`config.mk`:
```
export PLATFORM = asap7
export DESIGN_NAME = rgmii_rx_decoder
export DESIGN_NICKNAME = d
export VERILOG_FILES = /design/src/rtl/rgmii_rx_decoder.sv
export SDC_FILE = /design/constraint.sdc
export NUM_CORES = 1
export LEC_CHECK = 0
export BUFFER_PORTS_ARGS = -buffer_cell BUFx2_ASAP7_75t_R
export CAP_MARGIN = 30
export CORE_ASPECT_RATIO = 1.25
export CORE_MARGIN = 2
export CORE_UTILIZATION = 55
export CORNER = BC
export DETAILED_ROUTE_END_ITERATION = 10
export HOLD_SLACK_MARGIN = 2.0
export PLACE_DENSITY_LB_ADDON = 0.15
export SYNTH_ARGS = -nofsm -noshare
export SYNTH_HDL_FRONTEND = slang
export SYNTH_SLANG_ARGS = --single-unit
```
`constraint.sdc`:
```
# times in ps, capacitances in fF
create_clock -name clk -period 340 [get_ports clk]
set_input_delay 68 -clock clk [delete_from_list [all_inputs] [get_ports clk]]
set_output_delay 68 -clock clk [all_outputs]
set_load 0.5 [all_outputs]
```
`src/rtl/rgmii_rx_decoder.sv`:
```
// RGMII receive decoder: DDR/nibble byte assembly, preamble/SFD strip, framed byte stream, stats.
// Optional in-band link status decode enabled by defining RGMII_RX_INBAND_STATUS_EN.
module rgmii_rx_decoder #(
  parameter int unsigned MIN_PREAMBLE = 1,
  parameter int unsigned STAT_W       = 16,
  parameter int unsigned IN_REG       = 0
) (
  input  logic              clk,
  input  logic              rst_n,
  input  logic [9:0]        ddr_q,
  input  logic              speed_1g,
  output logic [7:0]        out_data,
  output logic              out_valid,
  output logic              out_sop,
  output logic              out_eop,
  output logic              out_err,
  output logic [STAT_W-1:0] frame_cnt,
  output logic [STAT_W-1:0] err_cnt,
  output logic              link_up,
  output logic [1:0]        link_speed,
  output logic              full_duplex
);

  typedef enum logic [1:0] {S_IDLE, S_PRE, S_DATA, S_DROP} state_t;

  state_t     r_state;
  logic [9:0] w_q;
  logic       w_dv, w_er, w_mode, w_push;

  // Optional input retiming register; resets to "dv high" so a live frame stays ignored.
  generate
    if (IN_REG != 0) begin : g_inreg
      logic [9:0] r_in;
      always_ff @(posedge clk) begin
        if (!rst_n) r_in <= 10'h210;
        else        r_in <= ddr_q;
      end
      assign w_q = r_in;
    end else begin : g_noreg
      assign w_q = ddr_q;
    end
  endgenerate

  logic       r_mode;
  logic       r_s1_dv, r_s1_bv, r_s1_er, r_s1_odd;
  logic [7:0] r_s1_byte;
  logic       r_nib_ph;
  logic [3:0] r_nib_lo;

  assign w_dv   = w_q[4];
  assign w_er   = w_q[4] ^ w_q[9];
  assign w_mode = (r_state == S_IDLE) ? speed_1g : r_mode;

  // S1: decode and nibble pairing (low nibble first, phase restarts whenever dv is low)
  always_ff @(posedge clk) begin
    if (!rst_n) begin
      r_mode    <= 1'b1;
      r_s1_dv   <= 1'b1;
      r_s1_bv   <= 1'b0;
      r_s1_er   <= 1'b0;
      r_s1_odd  <= 1'b0;
      r_s1_byte <= 8'h00;
      r_nib_ph  <= 1'b0;
      r_nib_lo  <= 4'h0;
    end else begin
      r_mode   <= w_mode;
      r_s1_dv  <= w_dv;
      r_s1_er  <= w_er;
      r_s1_odd <= !w_mode && !w_dv && r_nib_ph;
      if (w_mode) begin
        r_s1_byte <= {w_q[8:5], w_q[3:0]};
        r_s1_bv   <= w_dv;
        r_nib_ph  <= 1'b0;
      end else begin
        r_s1_byte <= {w_q[3:0], r_nib_lo};
        r_s1_bv   <= w_dv && r_nib_ph;
        r_nib_ph  <= w_dv && !r_nib_ph;
        if (w_dv && !r_nib_ph) r_nib_lo <= w_q[3:0];
      end
    end
  end

  // Hold register is released once the next byte is known to exist: in nibble mode
  // that is the low-nibble cycle with the high nibble already valid at the input.
  assign w_push = r_mode ? r_s1_bv : (r_s1_dv && !r_s1_bv && w_dv);

  logic       r_prev_dv, r_ferr, r_first, r_h_valid;
  logic [2:0] r_pre_cnt;
  logic [7:0] r_h;
  logic       r_inc_frame, r_inc_err;

  always_ff @(posedge clk) begin
    if (!rst_n) begin
      r_state     <= S_IDLE;
      r_prev_dv   <= 1'b1;
      r_ferr      <= 1'b0;
      r_first     <= 1'b0;
      r_h_valid   <= 1'b0;
      r_pre_cnt   <= 3'd0;
      r_h         <= 8'h00;
      r_inc_frame <= 1'b0;
      r_inc_err   <= 1'b0;
      out_data    <= 8'h00;
      out_valid   <= 1'b0;
      out_sop     <= 1'b0;
      out_eop     <= 1'b0;
      out_err     <= 1'b0;
    end else begin
      out_valid   <= 1'b0;
      out_sop     <= 1'b0;
      out_eop     <= 1'b0;
      out_err     <= 1'b0;
      r_inc_frame <= 1'b0;
      r_inc_err   <= 1'b0;
      if (r_s1_bv || !r_s1_dv) r_prev_dv <= r_s1_dv;
      case (r_state)
        S_IDLE: begin
          r_h_valid <= 1'b0;
          r_first   <= 1'b1;
          if (!r_s1_dv)     r_ferr <= 1'b0;
          else if (r_s1_er) r_ferr <= 1'b1;
          if (r_s1_bv && !r_prev_dv) begin
            if (r_s1_byte == 8'h55) begin
              r_state   <= S_PRE;
              r_pre_cnt <= 3'd1;
            end else begin
              r_state   <= S_DROP;
              r_inc_err <= 1'b1;
            end
          end
        end
        S_PRE: begin
          if (r_s1_dv && r_s1_er) r_ferr <= 1'b1;
          if (!r_s1_dv) begin
            r_state   <= S_IDLE;
            r_inc_err <= 1'b1;
          end else if (r_s1_bv) begin
            if (r_s1_byte == 8'h55) begin
              if (r_pre_cnt != 3'd7) r_pre_cnt <= r_pre_cnt + 3'd1;
            end else if (r_s1_byte == 8'hD5 && r_pre_cnt >= 3'(MIN_PREAMBLE)) begin
              r_state <= S_DATA;
            end else begin
              r_state   <= S_DROP;
              r_inc_err <= 1'b1;
            end
          end
        end
        S_DATA: begin
          if (r_s1_dv && r_s1_er) r_ferr <= 1'b1;
          if (!r_s1_dv) begin
            r_state <= S_IDLE;
            if (r_h_valid) begin
              out_data    <= r_h;
              out_valid   <= 1'b1;
              out_sop     <= r_first;
              out_eop     <= 1'b1;
              out_err     <= r_ferr || r_s1_odd;
              r_inc_frame <= !(r_ferr || r_s1_odd);
              r_inc_err   <= r_ferr || r_s1_odd;
            end else begin
              r_inc_err <= 1'b1;
            end
          end else begin
            if (w_push && r_h_valid) begin
              out_data  <= r_h;
              out_valid <= 1'b1;
              out_sop   <= r_first;
              r_first   <= 1'b0;
              r_h_valid <= 1'b0;
            end
            if (r_s1_bv) begin
              r_h       <= r_s1_byte;
              r_h_valid <= 1'b1;
            end
          end
        end
        S_DROP: begin
          if (!r_s1_dv) r_state <= S_IDLE;
        end
      endcase
    end
  end

  // Saturating statistics, one cycle behind the eop/drop decision
  always_ff @(posedge clk) begin
    if (!rst_n) begin
      frame_cnt <= '0;
      err_cnt   <= '0;
    end else begin
      if (r_inc_frame && frame_cnt != {STAT_W{1'b1}}) frame_cnt <= frame_cnt + STAT_W'(1);
      if (r_inc_err && err_cnt != {STAT_W{1'b1}})     err_cnt   <= err_cnt + STAT_W'(1);
    end
  end

`ifdef RGMII_RX_INBAND_STATUS_EN
  logic [3:0] r_s1_rxd;

  // Inter-frame RXD carries link status while the line is idle and error-free
  always_ff @(posedge clk) begin
    if (!rst_n) begin
      r_s1_rxd    <= 4'h0;
      link_up     <= 1'b0;
      link_speed  <= 2'b00;
      full_duplex <= 1'b0;
    end else begin
      r_s1_rxd <= w_q[3:0];
      if (r_state == S_IDLE && !r_s1_dv && !r_s1_er) begin
        link_up     <= r_s1_rxd[0];
        link_speed  <= r_s1_rxd[2:1];
        full_duplex <= r_s1_rxd[3];
      end
    end
  end
`else
  assign link_up     = 1'b0;
  assign link_speed  = 2'b00;
  assign full_duplex = 1'b0;
`endif

endmodule

```
==> results of run 1 <==
==> cell usage after synthesis <==
master,instances
AND4x1,7
OR4x2,1
XOR2x2,1
OR2x2,5
OR3x4,1
BUFx2,24
AND2x2,23
AOI211x1,2
INVx1,76
XNOR2x2,5
AND5x1,2
NOR3x1,4
OR5x1,4
AO32x1,3
OA211x2,40
AO31x2,1
OR3x1,23
AOI21x1,1
XNOR2x1,1
NAND2x1,46
OA21x2,7
OR4x1,14
AND3x1,25
AND3x2,1
DFFHQNx1,81
AOI221x1,1
TIELOx1,1
NAND3x1,1
OAI21x1,7
NOR2x1,7
AO21x1,15
==> cells by family after synthesis <==
group	after synthesis	share of synthesized area, %
simple gates	164	28.3
other cells	1	0.0811
flops	81	43.8
compound gates	77	16.3
xor+xnor	7	2.11
buf+inv	100	9.41
==> metrics by stage <==
step           worst slack, ps  hold WS (ps)  utilization (%)  power, W  std cells
4_1_cts                    117          35.9             64.3  0.000959        562
6_report                   117          35.9             64.3  0.000955        562
5_1_grt                    109          34.8             64.3  0.000981        562
2_1_floorplan              125          35.3                -  0.000658        433
3_5_place_dp               115          36.4             61.9  0.000670        546
3_3_place_gp               117          36.4             61.9  0.000668        546
==> placed cells by master, fill, tap and decap left out, types with 2 or more instances in the layout <==
cell      synthesis  layout
DFFHQNx1         81      81
INVx1            76      76
BUFx2            24      56
NAND2x1          46      46
OA211x2          40      40
AND3x1           25      25
OR3x1            23      23
AND2x2           23      23
AO21x1           15      15
OR4x1            14      14
BUFx4             0       9
NOR2x1            7       7
AND4x1            7       7
OAI21x1           7       7
OA21x2            7       7
OR2x2             5       5
XNOR2x2           5       5
OR5x1             4       4
NOR3x1            4       4
TIELOx1           1       4
AO32x1            3       3
INVx3             0       3
AND5x1            2       2
AOI211x1          2       2
BUFx24            0       2
==> per-layer routing <==
metal / part of all wire, % / routed length (um)
M2: 40 / 357
M3: 49 / 435
M4: 7.4 / 66
M5: 3.7 / 33
M6: 0 / 0
M7: 0 / 0
==> final cells by class <==
cell class | count | share of cell area (%)
clock buffers | 12 | 3.31
clock inverters | 4 | 0.525
inverters | 76 | 5.44
multi-input cells | 248 | 41.2
flip-flops and latches | 81 | 38.6
well taps | 80 | 3.81
tie cells | 4 | 0.286
repair buffers | 57 | 6.82
==> sequential cells by signal (all words and copies together), names as in the netlist, 2 cells and up <==
signal     cells
r_pre_cnt      3
r_state        2
out_data       8
r_h            8
frame_cnt     16
r_nib_lo       4
err_cnt       16
r_s1_byte      8
==> final timing paths <==
kind / end / slack (ps) / cells after the start
hold / removal: r_nib_ph$_SDFF_PP0_ / 36 / 2
hold reg to reg: err_cnt[15]$_SDFFE_PN0P_ / 37 / 1
setup / recovery: err_cnt[14]$_SDFFE_PN0P_ / 117 / 5
setup reg to reg: err_cnt[14]$_SDFFE_PN0P_ / 117 / 5
==> power by group through the flow <==
stage | clock network, W | registers, W | logic, W
finish | 0.000300 | 0.000459 | 0.000196
global route | 0.000313 | 0.000462 | 0.000206
CTS | 0.000303 | 0.000460 | 0.000196
detailed placement | 0 | 0.000474 | 0.000196
global placement | 0 | 0.000474 | 0.000194
floorplan | 0 | 0.000461 | 0.000197
==> worst max-delay path, delay by kind of cell (launching register included) <==
family          cells  cell delay [ps]
flops               1               47
compound gates      1               12
simple gates        4              154
==> flow_summary_export.csv, run 1 <==
group,metric,value,unit
power,p_sw_share,28.3,%
routing,drtPass1Iterations,4,
hold_path,hp-start,"ddr_q[4]",
clocking,cts_max_path_buffers,2,
clocking,cts_root_buffer,"BUFx4",
cells_and_area,regArea,23.6,um2
critical_path,cp.arrival,263,ps
sta,period_minus_slack,223,ps
routing,wl_per_cell,1.59,um
critical_path,cp_cell_sequence,"OR5x1 > OR4x1 > OR5x1 > OAI21x1 > AND3x2",
grt,use_m2,12.0,%
run,drv_cap,0,
sta,slew-limit-headroom,69.9,%
yosys,synth_area,53.9,um2
yosys,synth-seq-cells,81,
cells_and_area,drive_gt1_share,32.8,%
clocking,insertion_delay,48,ps
routing,num_vias,3519,
grt,grt_max_degree,41,
critical_path,cp-end-kind,"flip-flop",
cells_and_area,multi_input_area,25.2,um2
sta,period_share,65.5,%
floorplan,die_area,194,um2
grt,track_usage,5.66,%
placed_design,place_area,58.8,um2
cells_and_area,fillers,553,
sta,final-hold-violation-count,0,
yosys,avgSynthCellArea,0.125,um2
routing,drc,0,
routing,wl,892,um
run_status,status,"finished, final reports clean",
power,combPwrFrac,20.5,%
power,power.share.clock,31.4,%
critical_path,cp_max_fo,5,
floorplan,fp.dieW,12.9,um
critical_path,crit_slowest_cell,"OR5x1",
floorplan,fp-row-count,40,
sta,fmax,4490,MHz
clocking,numCtsBuffers,9,
yosys,ys_types,31,
yosys,yosysTopAreaCell,"DFFHQNx1",
yosys,yosys_warnings,1,
clocking,cts_hold_buf,0,
yosys,synth_area_leaders,"DFFHQNx1 44%, OA211x2 8.7%, NAND2x1 7.5%",
sta,rsz0062_at_grt,"no",
power,power.switching,0.000270,W
grt,grt_pass1_wl,1.49,mm
critical_path,cp-start-kind,"flip-flop",
cells_and_area,stdcell_area,61.1,um2
power,pwr-share-seq,48.1,%
hold_path,hp-class,"input port to flip-flop",
yosys,synth.top_cell.area_share,43.8,%
routing,vias_per_cell,6.26,
power,vdd_drop_max,4.80,mV
placed_design,hpwl,683,um
grt,grtUsagem4,2.47,%
cells_and_area,diodes,0,
grt,overflow,0,
clocking,clock_sinks,81,
floorplan,ios,61,
power,p_leak,38.7,nW
sta,worst-slew-pin-transition,96.4,ps
routing,antenna_left,0,
grt,grt_most_used_layer,"M2",
cells_and_area,fin_nets,490,
floorplan,core,95.1,um2
cells_and_area,areaGrowthSynthToFinish,13.4,%
sta,slew_viol_final,0,
power,p_int,0.000685,W
routing,drt_iter0_markers,119,
power,cellPowerDensity,15600,nW/um2
clocking,path_clk_slew,20,ps
placed_design,io_buffers,56,
clocking,postCtsSetupBuffers,0,
floorplan,start_util,56.7,%
yosys,synthCells,430,
critical_path,r2r-start,"err_cnt[2]$_SDFFE_PN0P_",
critical_path,criticalPathCategory,"flip-flop to flip-flop",
sta,setup_tns,0,ps
yosys,yosysSeqAreaShare,43.8,%
critical_path,max_stage_delay,48,ps
sta,finClkSkew,2.97,ps
grt,grt_util_m3,11.1,%
critical_path,crit_top_cell,"OR5x1",
critical_path,crit_start,"err_cnt[2]$_SDFFE_PN0P_",
clocking,cts_tree,"done",
clocking,htree_levels,3,
floorplan,chipHeight,15.1,um
critical_path,crit_required,380,ps
grt,grt_pass1_vias,3368,
sta,setup_viol,0,
clocking,ctsResizeCount,0,
placed_design,gp_congestion,0.515,
Note: power is estimated with default switching activity, not from simulation.
==> inputs of run 2 (changes only) <==
clock period = 210 ps   (was 340 ps; I/O delays follow)
==> flow_summary_export.csv, run 2 (synthesized netlist as in run 1, its figures left out) <==
group,metric,value,unit
run_status,status,"finished, final reports clean",
critical_path,cp_cell_sequence,"OR5x1 > OR4x1 > OR5x1 > OAI21x1 > AND3x2",
critical_path,rr_worst_depth,5,
critical_path,path_buf_inv,0,
critical_path,criticalPathCategory,"flip-flop to flip-flop",
cells_and_area,fin_nets,522,
clocking,cts_tree,"done",
placed_design,gp_congestion,0.535,
power,vdd_drop_max,9.57,mV
routing,wl_per_cell,1.55,um
sta,period_minus_slack,203,ps
clocking,cts_root_buffer,"BUFx4",
clocking,insertion_delay,48,ps
floorplan,core,95.1,um2
critical_path,crit_required,249,ps
sta,slew_viol_final,0,
cells_and_area,fillers,561,
routing,drc,0,
placed_design,io_buffers,56,
cells_and_area,final_common_cell,"DFFHQNx1",
clocking,ctsResizeCount,0,
grt,grt_pass1_wl,1.53,mm
grt,track_usage,5.83,%
sta,slew-limit-headroom,82.5,%
clocking,path_clk_slew,18,ps
critical_path,crit_top_cell,"OR5x1",
critical_path,crit_slowest_cell,"DFFHQNx1",
floorplan,chipHeight,15.1,um
floorplan,fp.dieW,12.9,um
floorplan,die_area,194,um2
critical_path,crit_start,"r_inc_err$_SDFF_PN0_",
grt,overflow,0,
cells_and_area,diodes,0,
critical_path,r2r-start,"r_inc_err$_SDFF_PN0_",
hold_path,hp-start,"ddr_q[4]",
critical_path,r2r-end,"err_cnt[14]$_SDFFE_PN0P_",
cells_and_area,drive_gt1_share,36.8,%
routing,wl,920,um
critical_path,max_stage_delay,45,ps
sta,setup_viol,0,
routing,drtPass1Iterations,4,
floorplan,fp-row-count,40,
sta,fmax,4920,MHz
critical_path,cp-end-kind,"flip-flop",
clocking,htree_levels,3,
clocking,cts_max_path_buffers,2,
cells_and_area,largestRegisters,"err_cnt x16, frame_cnt x16",
cells_and_area,layout_common_cells,"81 x DFFHQNx1, 76 x INVx1, 57 x BUFx2",
cells_and_area,multi_input_area,25.2,um2
routing,num_vias,3736,
grt,grt_pass1_vias,3514,
cells_and_area,fin_util,66.8,%
cells_and_area,fin_cells,593,
sta,period_share,96.8,%
critical_path,cp-start-kind,"flip-flop",
routing,wl_m4,77,um
cells_and_area,areaGrowthSynthToFinish,17.7,%
grt,grt_max_degree,24,
placed_design,hpwl,712,um
hold_path,hp-class,"input port to flip-flop",
routing,drt_iter0_markers,97,
routing,wl_m2,367,um
placed_design,dpl.cell_count,577,
critical_path,cp_max_fo,5,
routing,wl_m3,447,um
cells_and_area,regArea,23.6,um2
critical_path,rrSetupSlack,7,ps
routing,antenna_left,0,
sta,rsz0062_at_grt,"no",
critical_path,cp.arrival,243,ps
clocking,cts_hold_buf,0,
floorplan,ios,61,
clocking,numCtsBuffers,9,
run,drv_cap,0,
power,cellPowerDensity,23200,nW/um2
sta,finClkSkew,3.24,ps
routing,vias_per_cell,6.30,
critical_path,worst-path-stages,5,
sta,worst-slew-pin-transition,56.1,ps
critical_path,crit_path_end,"err_cnt[14]$_SDFFE_PN0P_",
critical_path,crit_family,"simple AND/OR/NAND/NOR gates",
power,p_leak,42.6,nW
clocking,clock_sinks,81,
floorplan,start_util,56.7,%
sta,final-hold-violation-count,0,
## run 2: changes by cell type in the layout (fill, tap and decap cells not counted), sizes merged
cell	change
BUF	+34
INV	-3
## run 2: worst min path at each step
stage	end	slack, ps	cells after the start
after detailed placement	err_cnt[15]$_SDFFE_PN0P_	37	1
after floorplan	err_cnt[15]$_SDFFE_PN0P_	35	1
after global routing	r_nib_ph$_SDFF_PP0_	10	2
after CTS	r_nib_ph$_SDFF_PP0_	11	2
after global placement	err_cnt[15]$_SDFFE_PN0P_	36	1
final	r_nib_ph$_SDFF_PP0_	12	2
## run 2: where the power goes
part / switching (W) / internal, W / total (W)
sequential: 0.0000570 / 0.000679 / 0.000736
combinational: 0.000173 / 0.000180 / 0.000353
clock: 0.000189 / 0.000197 / 0.000386
total: 0.000419 / 0.00106 / 0.00147
## run 2: metrics by stage
stage               area (um2)  hold WS (ps)  TNS (ps)  worst slack (ps)  power, W
floorplan                 54.0          35.3     -2.14             -2.14   0.00106
global placement          61.6          36.4     -13.6             -9.67   0.00111
detailed placement        61.6          36.9     -14.7             -10.1   0.00111
CTS                       63.5          10.8         0              7.42   0.00148
global route              63.5          10.3         0             0.919   0.00151
finish                    63.5          11.6         0              6.77   0.00147
## run 2: routing by layer
metal / GRT usage, % / part of all wire (%) / up-vias
M6: 0 / 0 / 0
M4: 2.73 / 8.4 / 40
M3: 11.7 / 49 / 161
M1: - / - / 1588
M7: 0 / 0 / -
M2: 12.1 / 40 / 1947
M5: 1.91 / 2.9 / 0
## run 2: final cells by class
class	instances	area share (%)
Multi-Input combinational cell	248	39.7
Sequential cell	81	37.2
Timing Repair Buffer	89	11.2
Inverter	76	5.24
Tap cell	80	3.67
Clock buffer	14	2.66
Tie cell	4	0.276
Clock inverter	1	0.115
## run 2: repair_timing
item | in CTS | in global routing
hold endpoints to repair | 0 | 0
setup buffers | 1 | 0
setup endpoints to repair | 2 | 0
==> inputs of run 3 (changes only) <==
SETUP_SLACK_MARGIN = 10.0   (was unset)
SLEW_MARGIN = 10   (was unset)
==> flow_summary_export.csv, run 3 (synthesized netlist as in run 1, its figures left out) <==
group,metric,value,unit
sta,fmax,4980,MHz
clocking,insertion_delay,47,ps
run_status,status,"finished, final reports clean",
hold_path,hold_depth,2,
cells_and_area,final_common_cell,"DFFHQNx1",
placed_design,gp_congestion,0.539,
routing,wl_m3,449,um
critical_path,criticalPathCategory,"flip-flop to flip-flop",
sta,slew-limit-headroom,82.5,%
sta,period_share,95.7,%
hold_path,hp-class,"input port to flip-flop",
routing,wl_m4,81,um
hold_path,hp-start,"ddr_q[4]",
clocking,cts_max_path_buffers,2,
routing,drc,0,
power,vdd_drop_max,9.07,mV
critical_path,rrSetupSlack,9,ps
sta,slew_viol_final,0,
run,drv_cap,0,
clocking,numCtsBuffers,9,
routing,drtPass1Iterations,2,
critical_path,cp-end-kind,"flip-flop",
floorplan,core,95.1,um2
grt,grt_pass1_wl,1.53,mm
critical_path,r2r-end,"err_cnt[14]$_SDFFE_PN0P_",
placed_design,hpwl,719,um
cells_and_area,stdcell_area,63.5,um2
critical_path,r2r-start,"r_inc_err$_SDFF_PN0_",
routing,wl_per_cell,1.53,um
sta,worst-slew-pin-transition,56.1,ps
cells_and_area,drive_gt1_share,37.4,%
clocking,cts_tree,"done",
hold_path,hold_path_end,"r_nib_ph$_SDFF_PP0_",
routing,antenna_left,0,
clocking,cts_root_buffer,"BUFx4",
placed_design,place_area,61.4,um2
sta,period_minus_slack,201,ps
placed_design,io_buffers,56,
floorplan,ios,61,
sta,rsz0062_at_grt,"yes",
critical_path,cp.arrival,240,ps
routing,num_vias,3715,
routing,wl,911,um
grt,grt_pass1_vias,3505,
clocking,htree_levels,3,
grt,grt_max_degree,24,
grt,overflow,0,
cells_and_area,areaGrowthSynthToFinish,17.7,%
critical_path,cp_max_fo,5,
power,cellPowerDensity,23200,nW/um2
clocking,path_clk_slew,18,ps
critical_path,crit_required,249,ps
cells_and_area,fin_util,66.8,%
cells_and_area,fin_nets,523,
sta,final-hold-violation-count,0,
sta,finClkSkew,2.83,ps
floorplan,die_area,194,um2
floorplan,fp-row-count,40,
critical_path,rr_worst_depth,5,
power,p_leak,42.7,nW
grt,track_usage,5.82,%
cells_and_area,fillers,560,
sta,setup_viol,0,
routing,vias_per_cell,6.25,
floorplan,chipHeight,15.1,um
floorplan,start_util,56.7,%
routing,wl_m2,348,um
routing,drt_iter0_markers,53,
cells_and_area,largestRegisters,"err_cnt x16, frame_cnt x16",
cells_and_area,diodes,0,
critical_path,cp-start-kind,"flip-flop",
floorplan,fp.dieW,12.9,um
clocking,clock_sinks,81,
cells_and_area,layout_common_cells,"80 x DFFHQNx1, 76 x INVx1, 57 x BUFx2",
-- run 3: cell count changes in the layout (fill, tap and decap cells not counted), sizes merged --
cell,delta
BUF,+1
-- run 3: how the worst max path moves through the flow --
stage | startpoint | endpoint | slack (ps) | cells after the start
finish | r_inc_err$_SDFF_PN0_ | err_cnt[14]$_SDFFE_PN0P_ | 9 | 5
global route | r_inc_err$_SDFF_PN0_ | err_cnt[14]$_SDFFE_PN0P_ | 4 | 5
CTS | err_cnt[3]$_SDFFE_PN0P_ | err_cnt[14]$_SDFFE_PN0P_ | 6 | 5
detailed placement | r_inc_err$_SDFF_PN0_ | err_cnt[14]$_SDFFE_PN0P_ | -12 | 5
global placement | r_inc_err$_SDFF_PN0_ | err_cnt[14]$_SDFFE_PN0P_ | -10 | 5
floorplan | r_inc_err$_SDFF_PN0_ | err_cnt[14]$_SDFFE_PN0P_ | -2 | 5
-- run 3: repair_timing --
| item | in CTS | in global routing |
|---|---|---|
| hold buffers | 0 | 0 |
| setup endpoints to repair | 4 | 4 |
| setup buffers | 2 | 2 |
| resized for setup | 0 | 1 |
| pin swaps | 3 | 4 |
-- run 3: report_power, final --
| part | total, W | internal [W] | switching [W] |
|---|---|---|---|
| logic | 0.000354 | 0.000180 | 0.000173 |
| clock network | 0.000387 | 0.000197 | 0.000189 |
| registers | 0.000735 | 0.000679 | 0.0000562 |
-- run 3: layer usage --
layer | part of all wire (%) | GRT usage, %
M7 | 0 | 0
M6 | 0 | 0
M5 | 3.4 | 2.11
M4 | 8.9 | 2.88
M3 | 49 | 11.6
M2 | 38 | 11.9
-- run 3: worst max-delay path, cell delays in order (launching register included) --
cell and delay (ps):
DFFHQNx1 40, OR5x1 44, OR4x1 34, OR5x1 41
OAI21x1 12, AND3x2 21
-- run 3: layout make-up --
type	count	area (um2)	area share (%)
clock inverters	1	0.0729	0.115
flip-flops and latches	81	23.6	37.2
well taps	80	2.33	3.67
inverters	76	3.32	5.24
repair buffers	90	7.06	11.1
tie cells	4	0.175	0.276
clock buffers	14	1.69	2.66
multi-input cells	248	25.2	39.7
-- run 3: per-stage QoR --
step	setup slack [ps]	std cells	power, W	TNS, ps	hold slack, ps
floorplan	-2.08	433	0.00106	-2.08	35.3
CTS	5.89	592	0.00148	0	9.93
finish	9.06	594	0.00148	0	10.6
global placement	-9.57	575	0.00111	-15.0	36.5
global route	4.37	594	0.00151	0	8.96
detailed placement	-12.0	575	0.00111	-19.9	36.7
